## src/rtl/key_search_pkg.sv

```systemverilog
// Shared types and defaults for the key search scheduler slice.
package key_search_pkg;

  localparam int unsigned DEF_NUM_CORES = 4;
  localparam int unsigned DEF_KEY_WIDTH = 24;

  typedef enum logic [1:0] {
    ST_IDLE,
    ST_DISPATCH,
    ST_DRAIN,
    ST_DONE
  } state_t;

endpackage

```

## src/rtl/key_search_scheduler_if.sv

```systemverilog
// Core-side bus of the key search scheduler: key hand-out, results and abort.
interface key_search_scheduler_if
  import key_search_pkg::*;
#(
  parameter int unsigned NUM_CORES = DEF_NUM_CORES,
  parameter int unsigned KEY_WIDTH = DEF_KEY_WIDTH
);

  logic [NUM_CORES-1:0] core_req;
  logic [NUM_CORES-1:0] core_grant;
  logic [KEY_WIDTH-1:0] core_key;
  logic [NUM_CORES-1:0] core_result_valid;
  logic [NUM_CORES-1:0] core_result_found;
  logic                 core_abort;

  modport master (
    input  core_req,
    input  core_result_valid,
    input  core_result_found,
    output core_grant,
    output core_key,
    output core_abort
  );

  modport slave (
    output core_req,
    output core_result_valid,
    output core_result_found,
    input  core_grant,
    input  core_key,
    input  core_abort
  );

endinterface

```

## src/rtl/key_search_scheduler_rr_arbiter.sv

```systemverilog
// Round-robin arbiter: combinational one-hot grant, priority resumes just
// after the most recently granted index.
module rr_arbiter #(
  parameter int unsigned N = 4
) (
  input  logic         clk,
  input  logic         reset,
  input  logic [N-1:0] request,
  input  logic         enable,
  output logic [N-1:0] grant
);

  localparam int unsigned PW = (N > 1) ? $clog2(N) : 1;

  logic [PW-1:0] ptr;
  logic [N-1:0]  mask;
  logic [N-1:0]  masked;
  logic [N-1:0]  pick_src;

  // Requests at or above ptr take precedence; fall back to the full set to wrap.
  always_comb begin
    mask = '0;
    for (int unsigned i = 0; i < N; i++) begin
      mask[i] = (PW'(i) >= ptr);
    end
    masked   = request & mask;
    pick_src = (|masked) ? masked : request;
    grant    = enable ? (pick_src & (~pick_src + N'(1))) : '0;
  end

  always_ff @(posedge clk) begin
    if (reset) begin
      ptr <= '0;
    end else if (|grant) begin
      for (int unsigned i = 0; i < N; i++) begin
        if (grant[i]) begin
          ptr <= (i == N - 1) ? '0 : PW'(i + 1);
        end
      end
    end
  end

endmodule

```

## src/rtl/key_search_scheduler.sv

```systemverilog
// Hands out keys of an inclusive range to a pool of decrypt cores and stops
// the search on the first reported hit, an external stop, or exhaustion.
module key_search_scheduler
  import key_search_pkg::*;
#(
  parameter int unsigned NUM_CORES = DEF_NUM_CORES,
  parameter int unsigned KEY_WIDTH = DEF_KEY_WIDTH
) (
  input  logic                 clk,
  input  logic                 reset,
  input  logic                 start,
  input  logic                 stop,
  output logic                 done,
  input  logic                 done_ack,
  input  logic [KEY_WIDTH-1:0] key_start_value,
  input  logic [KEY_WIDTH-1:0] key_end_value,
  output logic                 found,
  output logic [KEY_WIDTH-1:0] found_key,
  output logic [KEY_WIDTH:0]   keys_dispatched,
  key_search_scheduler_if.master core
);

  state_t               state;
  logic [KEY_WIDTH-1:0] end_q;
  logic [KEY_WIDTH:0]   next_key;
  logic [NUM_CORES-1:0] busy;
  logic [KEY_WIDTH-1:0] assigned_key [NUM_CORES];

  logic [NUM_CORES-1:0] valid_q;
  logic [NUM_CORES-1:0] hits;
  logic [NUM_CORES-1:0] hit_sel;
  logic [KEY_WIDTH-1:0] hit_key;
  logic [NUM_CORES-1:0] eligible;
  logic [NUM_CORES-1:0] arb_grant;
  logic                 exhausted;
  logic                 arb_en;

  // The extra counter bit lets an all-ones end value terminate instead of wrapping.
  assign exhausted = next_key > {1'b0, end_q};
  assign valid_q   = core.core_result_valid & busy;
  assign hits      = valid_q & core.core_result_found;
  assign hit_sel   = hits & (~hits + NUM_CORES'(1));
  assign eligible  = core.core_req & ~busy;
  assign arb_en    = (state == ST_DISPATCH) && !exhausted && (hits == '0) && !stop;
  assign done      = (state == ST_DONE);

  always_comb begin
    hit_key = '0;
    for (int unsigned i = 0; i < NUM_CORES; i++) begin
      if (hit_sel[i]) begin
        hit_key = assigned_key[i];
      end
    end
  end

  rr_arbiter #(
    .N(NUM_CORES)
  ) u_rr_arbiter (
    .clk    (clk),
    .reset  (reset),
    .request(eligible),
    .enable (arb_en),
    .grant  (arb_grant)
  );

  always_ff @(posedge clk) begin
    for (int unsigned i = 0; i < NUM_CORES; i++) begin
      if (arb_grant[i]) begin
        assigned_key[i] <= next_key[KEY_WIDTH-1:0];
      end
    end
  end

  always_ff @(posedge clk) begin
    if (reset) begin
      state           <= ST_IDLE;
      end_q           <= '0;
      next_key        <= '0;
      busy            <= '0;
      found           <= 1'b0;
      found_key       <= '0;
      keys_dispatched <= '0;
      core.core_grant <= '0;
      core.core_key   <= '0;
      core.core_abort <= 1'b0;
    end else begin
      core.core_grant <= '0;
      core.core_abort <= 1'b0;
      case (state)
        ST_IDLE: begin
          if (start) begin
            end_q           <= key_end_value;
            next_key        <= {1'b0, key_start_value};
            busy            <= '0;
            found           <= 1'b0;
            keys_dispatched <= '0;
            state           <= (key_end_value < key_start_value) ? ST_DONE : ST_DISPATCH;
          end
        end
        ST_DISPATCH, ST_DRAIN: begin
          // A hit outranks stop, and both suppress any grant this cycle.
          if (|hits) begin
            found           <= 1'b1;
            found_key       <= hit_key;
            core.core_abort <= 1'b1;
            busy            <= '0;
            state           <= ST_DONE;
          end else if (stop) begin
            core.core_abort <= 1'b1;
            busy            <= '0;
            state           <= ST_DONE;
          end else begin
            busy <= (busy & ~valid_q) | arb_grant;
            if (|arb_grant) begin
              core.core_grant <= arb_grant;
              core.core_key   <= next_key[KEY_WIDTH-1:0];
              next_key        <= next_key + (KEY_WIDTH + 1)'(1);
              keys_dispatched <= keys_dispatched + (KEY_WIDTH + 1)'(1);
            end
            if ((state == ST_DISPATCH) && exhausted) begin
              state <= ST_DRAIN;
            end
            if ((state == ST_DRAIN) && (busy == '0)) begin
              state <= ST_DONE;
            end
          end
        end
        ST_DONE: begin
          if (done_ack) begin
            state <= ST_IDLE;
          end
        end
        default: state <= ST_IDLE;
      endcase
    end
  end

endmodule

```

## src/flat_wrapper.sv

```systemverilog
// flat-port wrapper written by rule: the top's interface ports become plain ports
module key_search_scheduler_flat import key_search_pkg::*;
#(
  parameter int unsigned NUM_CORES = DEF_NUM_CORES,
  parameter int unsigned KEY_WIDTH = DEF_KEY_WIDTH
)
  (clk, reset, start, stop, done, done_ack, key_start_value, key_end_value, found, found_key, keys_dispatched, core_core_req, core_core_result_valid, core_core_result_found, core_core_grant, core_core_key, core_core_abort);
  key_search_scheduler_if #(.NUM_CORES(NUM_CORES), .KEY_WIDTH(KEY_WIDTH)) core_i ();
  input  logic clk;
  input  logic reset;
  input  logic start;
  input  logic stop;
  output logic done;
  input  logic done_ack;
  input  logic [KEY_WIDTH-1:0] key_start_value;
  input  logic [KEY_WIDTH-1:0] key_end_value;
  output logic found;
  output logic [KEY_WIDTH-1:0] found_key;
  output logic [KEY_WIDTH:0] keys_dispatched;
  input wire logic [$bits(core_i.core_req)-1:0] core_core_req;
  input wire logic [$bits(core_i.core_result_valid)-1:0] core_core_result_valid;
  input wire logic [$bits(core_i.core_result_found)-1:0] core_core_result_found;
  output wire logic [$bits(core_i.core_grant)-1:0] core_core_grant;
  output wire logic [$bits(core_i.core_key)-1:0] core_core_key;
  output wire logic [$bits(core_i.core_abort)-1:0] core_core_abort;
  assign core_i.core_req = core_core_req;
  assign core_i.core_result_valid = core_core_result_valid;
  assign core_i.core_result_found = core_core_result_found;
  assign core_core_grant = core_i.core_grant;
  assign core_core_key = core_i.core_key;
  assign core_core_abort = core_i.core_abort;
  key_search_scheduler #(.NUM_CORES(NUM_CORES), .KEY_WIDTH(KEY_WIDTH)) u_core (.clk(clk), .reset(reset), .start(start), .stop(stop), .done(done), .done_ack(done_ack), .key_start_value(key_start_value), .key_end_value(key_end_value), .found(found), .found_key(found_key), .keys_dispatched(keys_dispatched), .core(core_i));
endmodule
```

## config.mk

```make
export PLATFORM = ihp-sg13g2
export DESIGN_NAME = key_search_scheduler_flat
export DESIGN_NICKNAME = d
export VERILOG_FILES = /design/src/rtl/key_search_pkg.sv /design/src/rtl/key_search_scheduler_if.sv /design/src/rtl/key_search_scheduler_rr_arbiter.sv /design/src/rtl/key_search_scheduler.sv /design/src/flat_wrapper.sv
export SDC_FILE = /design/constraint.sdc
export NUM_CORES = 1
export LEC_CHECK = 0
export BUFFER_PORTS_ARGS = -buffer_cell sg13g2_buf_4
export CORE_AREA = 24 24 220 223
export DETAILED_ROUTE_END_ITERATION = 10
export DIE_AREA = 0 0 244 247
export GPL_TIMING_DRIVEN = 0
export HOLD_SLACK_MARGIN = 0.12
export MAX_ROUTING_LAYER = Metal4
export PLACE_DENSITY_LB_ADDON = 0.12
export REMOVE_ABC_BUFFERS = 1
export SLEW_MARGIN = 10
export SYNTH_ARGS = -nofsm -noshare
export SYNTH_HDL_FRONTEND = slang
export SYNTH_SLANG_ARGS = --single-unit
```

## constraint.sdc

```tcl
create_clock -name clk -period 3.05 [get_ports clk]
set_clock_uncertainty 0.2 [all_clocks]
set_input_delay 0.4575 -clock clk [delete_from_list [all_inputs] [get_ports clk]]
set_output_delay 0.4575 -clock clk [all_outputs]
set_load 0.02 [all_outputs]
```

* Word-level counts from Yosys, hierarchy flattened *
Memory sizes are Yosys's and may differ from the RTL's.
Cells that the tools add are included.

storage, ports and cells
  bits in writable memories = 96
  input port bits = 65
  bits in registers = 136
  output and inout port bits = 80
  memories = 1

operators by class
  bitwise logic cells = 16
  equality and inequality tests = 10
  multiplexer cells = 54
  reductions and logical operators = 29
  $add $sub $neg = 4
  $lt $le $gt $ge = 5

memory list
  memory               words  width  read ports  clocked after memory_dff  write ports  line                        text
  u_core.assigned_key  4      24     4           0                         1            key_search_scheduler.sv:27  logic [KEY_WIDTH-1:0] assigned_key [NUM_CORES];

operators with widths
  operator               count
  $mux 25                8
  $mux 24                7
  $pmux 25 s2            2
  $reduce_or 24->1       3
  $add 25x1->25 const B  2
  $and 4x4->4            7
  $mux 2                 14
  $gt 25x24->1           1
  $lt 24x24->1           1
  $mux 4                 5
  $not 4->4              4
  $mux 1                 15
  $reduce_or 4->1        3
  $add 4x1->4 const B    2
  $logic_not 4->1        2
  $pmux 4 s2             1
  $reduce_and 2->1       4
  $reduce_or 8->1        1
  $ne 2x1->1 const B     3
  $ne 2x2->1 const B     3
  $pmux 2 s3             1
  $reduce_and 3->1       2
  $logic_and 1x1->1      5
  $ne 5x2->1 const B     1
  14 further kinds       21

* Longest topological paths before layout *
  depth after elaboration = 15
  depth in mapped cells = 13
  gate-level depth less buffers = 8

* Hierarchy *
From an unflattened synthesis, not the netlist that was laid out.

unflattened totals
  cells, all modules = 1268
  area total of the unflattened synthesis = 22026.9 um^2

by module, submodules not included
  module                cells an instance  seq. area each (um^2)  area an instance (um^2)  instances
  key_search_scheduler  1231               11267.4                21575.1                  1
  rr_arbiter            37                 98.0                   451.8                    1

* Least setup slack after synthesis *
No wires, ideal clock.

  path type = in2reg
  from = in core_core_result_found[1]
  to = reg u_core.keys_dispatched[15]
  arrival time = 1664 ps
  library setup time = 138 ps
  cell stages on the path = 11
  required time = 2712 ps
  setup slack = 1048 ps
  path through = and3_1 buf_2 nand3b_1 nand2b_1 nor3_2 nand3_1 a21o_1 buf_2 buf_8 or2_2 a221oi_1

on the way
  cells in the longest elaborated chain, start to end = 8
  elaborated cells on any way between the ends = 10

RTL lines
  element                          line                                   text
  start: declaration               flat_wrapper.sv:22                     input wire logic [$bits(core_i.core_result_found)-1:0] core_core_result_found;
  $and 4x4->4 (*)                  key_search_scheduler.sv:41             assign hits = valid_q & core.core_result_found;
  $logic_not 4->1                  key_search_scheduler.sv:44             assign arb_en = (state == ST_DISPATCH) && !exhausted && (hits == '0) && !stop;
  $logic_and 1x1->1 (2 in series)  key_search_scheduler.sv:44
  $mux 4                           key_search_scheduler_rr_arbiter.sv:28  grant = enable ? (pick_src & (~pick_src + N'(1))) : '0;
  $reduce_or 4->1                  key_search_scheduler.sv:114            if (|arb_grant) begin
  $ne 2x1->1 (no line)             -
  $reduce_and 5->1 (no line) (*)   -
  end signal: assignment           key_search_scheduler.sv:118            keys_dispatched <= keys_dispatched + (KEY_WIDTH + 1)'(1);
  end: declaration                 key_search_scheduler.sv:19             output logic [KEY_WIDTH:0] keys_dispatched,

Every way passes the cells marked *; elsewhere a longest branch is shown, timed or not.
A chain may end at the register's enable or synchronous reset.

* Final worst setup path *
  from = reg u_core.next_key[12]
  to = mem u_core.assigned_key[3][10] in the netlist's numbering

on the way
  cells in the longest elaborated chain, start to end = 12
  elaborated cells on any way between the ends = 25

RTL lines
  element                                                          line                                   text
  start: declaration                                               key_search_scheduler.sv:25             logic [KEY_WIDTH:0] next_key;
  start signal: assignment                                         key_search_scheduler.sv:93             next_key <= {1'b0, key_start_value};
  start signal: assignment                                         key_search_scheduler.sv:117            next_key <= next_key + (KEY_WIDTH + 1)'(1);
  $gt 25x24->1 (*)                                                 key_search_scheduler.sv:39             assign exhausted = next_key > {1'b0, end_q};
  $logic_not 1->1 (*)                                              key_search_scheduler.sv:44
  $logic_and 1x1->1 (*) (3 in series)                              key_search_scheduler.sv:44
  $mux 4 (*)                                                       key_search_scheduler_rr_arbiter.sv:28
  $mux 1                                                           key_search_scheduler.sv:68             if (arb_grant[i]) begin
  $mux 1 (implied by the code)                                     key_search_scheduler.sv:69             assigned_key[i] <= next_key[KEY_WIDTH-1:0];
  $reduce_or 24->1 (no line)                                       -
  $mux 2 (no line) / $mux 1 (equally long branches) (3 in series)  -
  end: declaration                                                 key_search_scheduler.sv:27

Marked as above.

==> flow_summary.toml <==
[min_path]
hp-class = "reg2reg"

[floorplanning]
taps = 0
die_h_um = 247
dieArea_um2 = 60300
num_rows = 51
die_w_um = 244
start_util = 0.602
fp.coreArea_um2 = 37800
io_pins = 145

[clocking]
clk_path_buf_depth = 3
clock-root-buffer = "buf_8"
clk_pin_slew_ps = 30
h-tree-depth = 3
cts_made_buffers = 38
cts_sinks = 232
clkLatencyLatePin_ps = 300
cts_tree = "done"

[pwr]
combPwrFrac = 0.233
p_sw_uw = 2610
p_clk_frac = 0.262
power_uw = 10200
switching_share = 0.257
p_seq_frac = 0.505
internal-power_uw = 7560
p_per_area_nw_per_um2 = 349
peakVddDrop_mv = 9.97
leakage_uw = 0.750

[global_route]
grt_max_degree = 9
antenna_found_initial = 0
track_usage = 0.166
grt_pass1_wl_mm = 84.4
overflow = 0
grt_pass1_vias = 11600

[flow_run]
cap_violations = 0

[yosys]
yosysWarnings = 1
synth_ff_type = "dfrbpq_1"
synth_seq_cells = 232
seq_area_frac_synth = 0.500
syn-cell-area_um2 = 22700
synth_cell_types = 39
syn_avg_cell_area_um2 = 16.6
synthCells = 1366

[critical_path]
critPathLaunchType = "register"
critPathMaxFanout = 8
r2r_slack_ps = 100
end_kind = "register"
worstPathRequired_ps = 3020
cp.arrival_ps = 2920
worstSetupPathType = "reg2reg"

[timing]
drv_fanout = 0
final-hold-violation-count = 0
fmax_ghz = 0.339
period_share = 0.967
relSlewSlack = 0.854
drv_slew = 0
layout_setup_ws_ps = 101
hold_slack_ps = 117
rsz0062_at_grt = "false"
setup-violations-final = 0
period_needed_ps = 2950
tightest_slew_ps = 365

[finish]
layout_common_cells = "dfrbpq_1 (232), tiehi (232), buf_1 (160), nand2_1 (154), buf_4 (145)"
num-nets-final = 1948
syn_to_final_growth_pct = 28.1
multi_input_area_um2 = 9890
fin_cells = 1884
drive_gt1_frac = 0.113
seq_area_um2 = 11400
num-fill-cells = 1565
fin_util = 0.771
diodes = 0

[detailed_routing]
drt.antenna.violating_nets = 0
wirelength_mm = 55.7
wl_per_cell_um = 29.6
dr_total_vias = 11500
routed_via_density = 6.09
drtIter0Drc = 803
first_pass_iters = 5
drc = 0

[place]
dpl.cell_count = 1784
port_buffers = 144
post-dp-hpwl_mm = 42.0
dp_worst_setup_slack_ps = -167
place_congestion = 0.656

[status]
status = "finished clean"
==> power by group through the flow <==
| stage | combinational [uW] | sequential, uW | clock (uW) |
|---|---|---|---|
| CTS | 2320 | 5120 | 2660 |
| floorplan | 1280 | 5160 | 0 |
| finish | 2370 | 5130 | 2660 |
| detailed placement | 2180 | 5160 | 0 |
| global placement | 1820 | 5270 | 0 |
| global route | 2580 | 5170 | 2760 |
==> critical path: stages, from the launching register on <==
cell      delay [ps]
dfrbpq_1         260
buf_1            250
nand2b_1         140
and4_1           180
a221oi_1          80
nor4_1           310
or4_1            240
a21o_1           160
or2_1             90
buf_1            230
buf_2            250
buf_2            220
mux2_1           200
==> cell usage after synthesis, drive strengths merged, types with 2 or more instances <==
master | n | area (um2)
a221oi | 45 | 653
or3 | 4 | 50.8
and4 | 4 | 61.7
or4 | 3 | 45.4
inv | 43 | 236
nor2b | 40 | 363
a21o | 12 | 152
xor2 | 8 | 116
nor2 | 141 | 1030
or2 | 13 | 122
a21oi | 143 | 1320
mux2 | 107 | 1940
nor4 | 15 | 185
o21ai | 90 | 816
nand2b | 35 | 318
and3 | 5 | 63.5
buf | 122 | 1220
nand2 | 158 | 1160
dfrbpq | 232 | 11400
nand3 | 21 | 191
nand4 | 17 | 185
nand3b | 2 | 25.4
a22oi | 49 | 532
and2 | 26 | 236
xnor2 | 6 | 87.1
nor3 | 24 | 232
==> metrics by stage <==
step	instance area (um2)	setup TNS [ps]
after floorplan	23200	0
after global placement	25300	-65530
after detailed placement	26500	-2520
after CTS	29100	0
after global routing	29100	0
final	29100	0
==> timing repair <==
item,4_1_cts,5_1_grt
pin swaps,1,0
hold buffers,58,0
resized for setup,3,3
setup endpoints to repair,16,28
hold endpoints to repair,58,0
setup buffers,1,0
==> final timing paths <==
check	end	cells after the start	from
max	u_core.assigned_key[3][10]$_DFFE_PP_	12	u_core.next_key[12]$_SDFFE_PP0P_
min	u_core.found_key[17]$_SDFFE_PP0P_	2	u_core.found_key[17]$_SDFFE_PP0P_
max reg2reg	u_core.assigned_key[3][10]$_DFFE_PP_	12	u_core.next_key[12]$_SDFFE_PP0P_
min reg2reg	u_core.found_key[17]$_SDFFE_PP0P_	2	u_core.found_key[17]$_SDFFE_PP0P_
==> layer usage <==
metal   vias to the layer above  part of all wire  wire length (um)  GRT usage
Metal4                        0             0.052              2890    0.00568
Metal5                        -                 0                 0          -
Metal1                     5739                 -                 -          -
Metal2                     5309              0.52             29000      0.304
Metal3                      423              0.43             23800      0.184
==> sequential cells by signal, indices dropped and copies added (netlist names) <==
signal	count
u_core.core.core_abort	1
u_core.state	2
u_core.core.core_grant	4
u_core.busy	4
u_core.found	1
u_core.keys_dispatched	25
u_core.assigned_key	96
u_core.next_key	25
u_core.u_rr_arbiter.ptr	2
u_core.found_key	24
u_core.core.core_key	24
u_core.end_q	24
==> area by class of cell <==
class	count	share of cell area
Timing Repair Buffer	368	0.146
Multi-Input combinational cell	968	0.340
Inverter	43	0.00811
Tie cell	232	0.0579
Clock buffer	41	0.0572
Sequential cell	232	0.391
==> kinds of logic (layout without fill, tap and decap cells) <==
group,count (synthesis),after routing,share of synthesized area
AO/OA/AOI/OAI,339,339,0.153
XOR/XNOR,14,14,0.00894
buffers and inverters,165,452,0.0643
flip-flops,232,232,0.500
multiplexers,107,107,0.0854
other,1,232,0.000319
AND/OR/NAND/NOR,508,508,0.188
(Power assumes the default switching activity.)
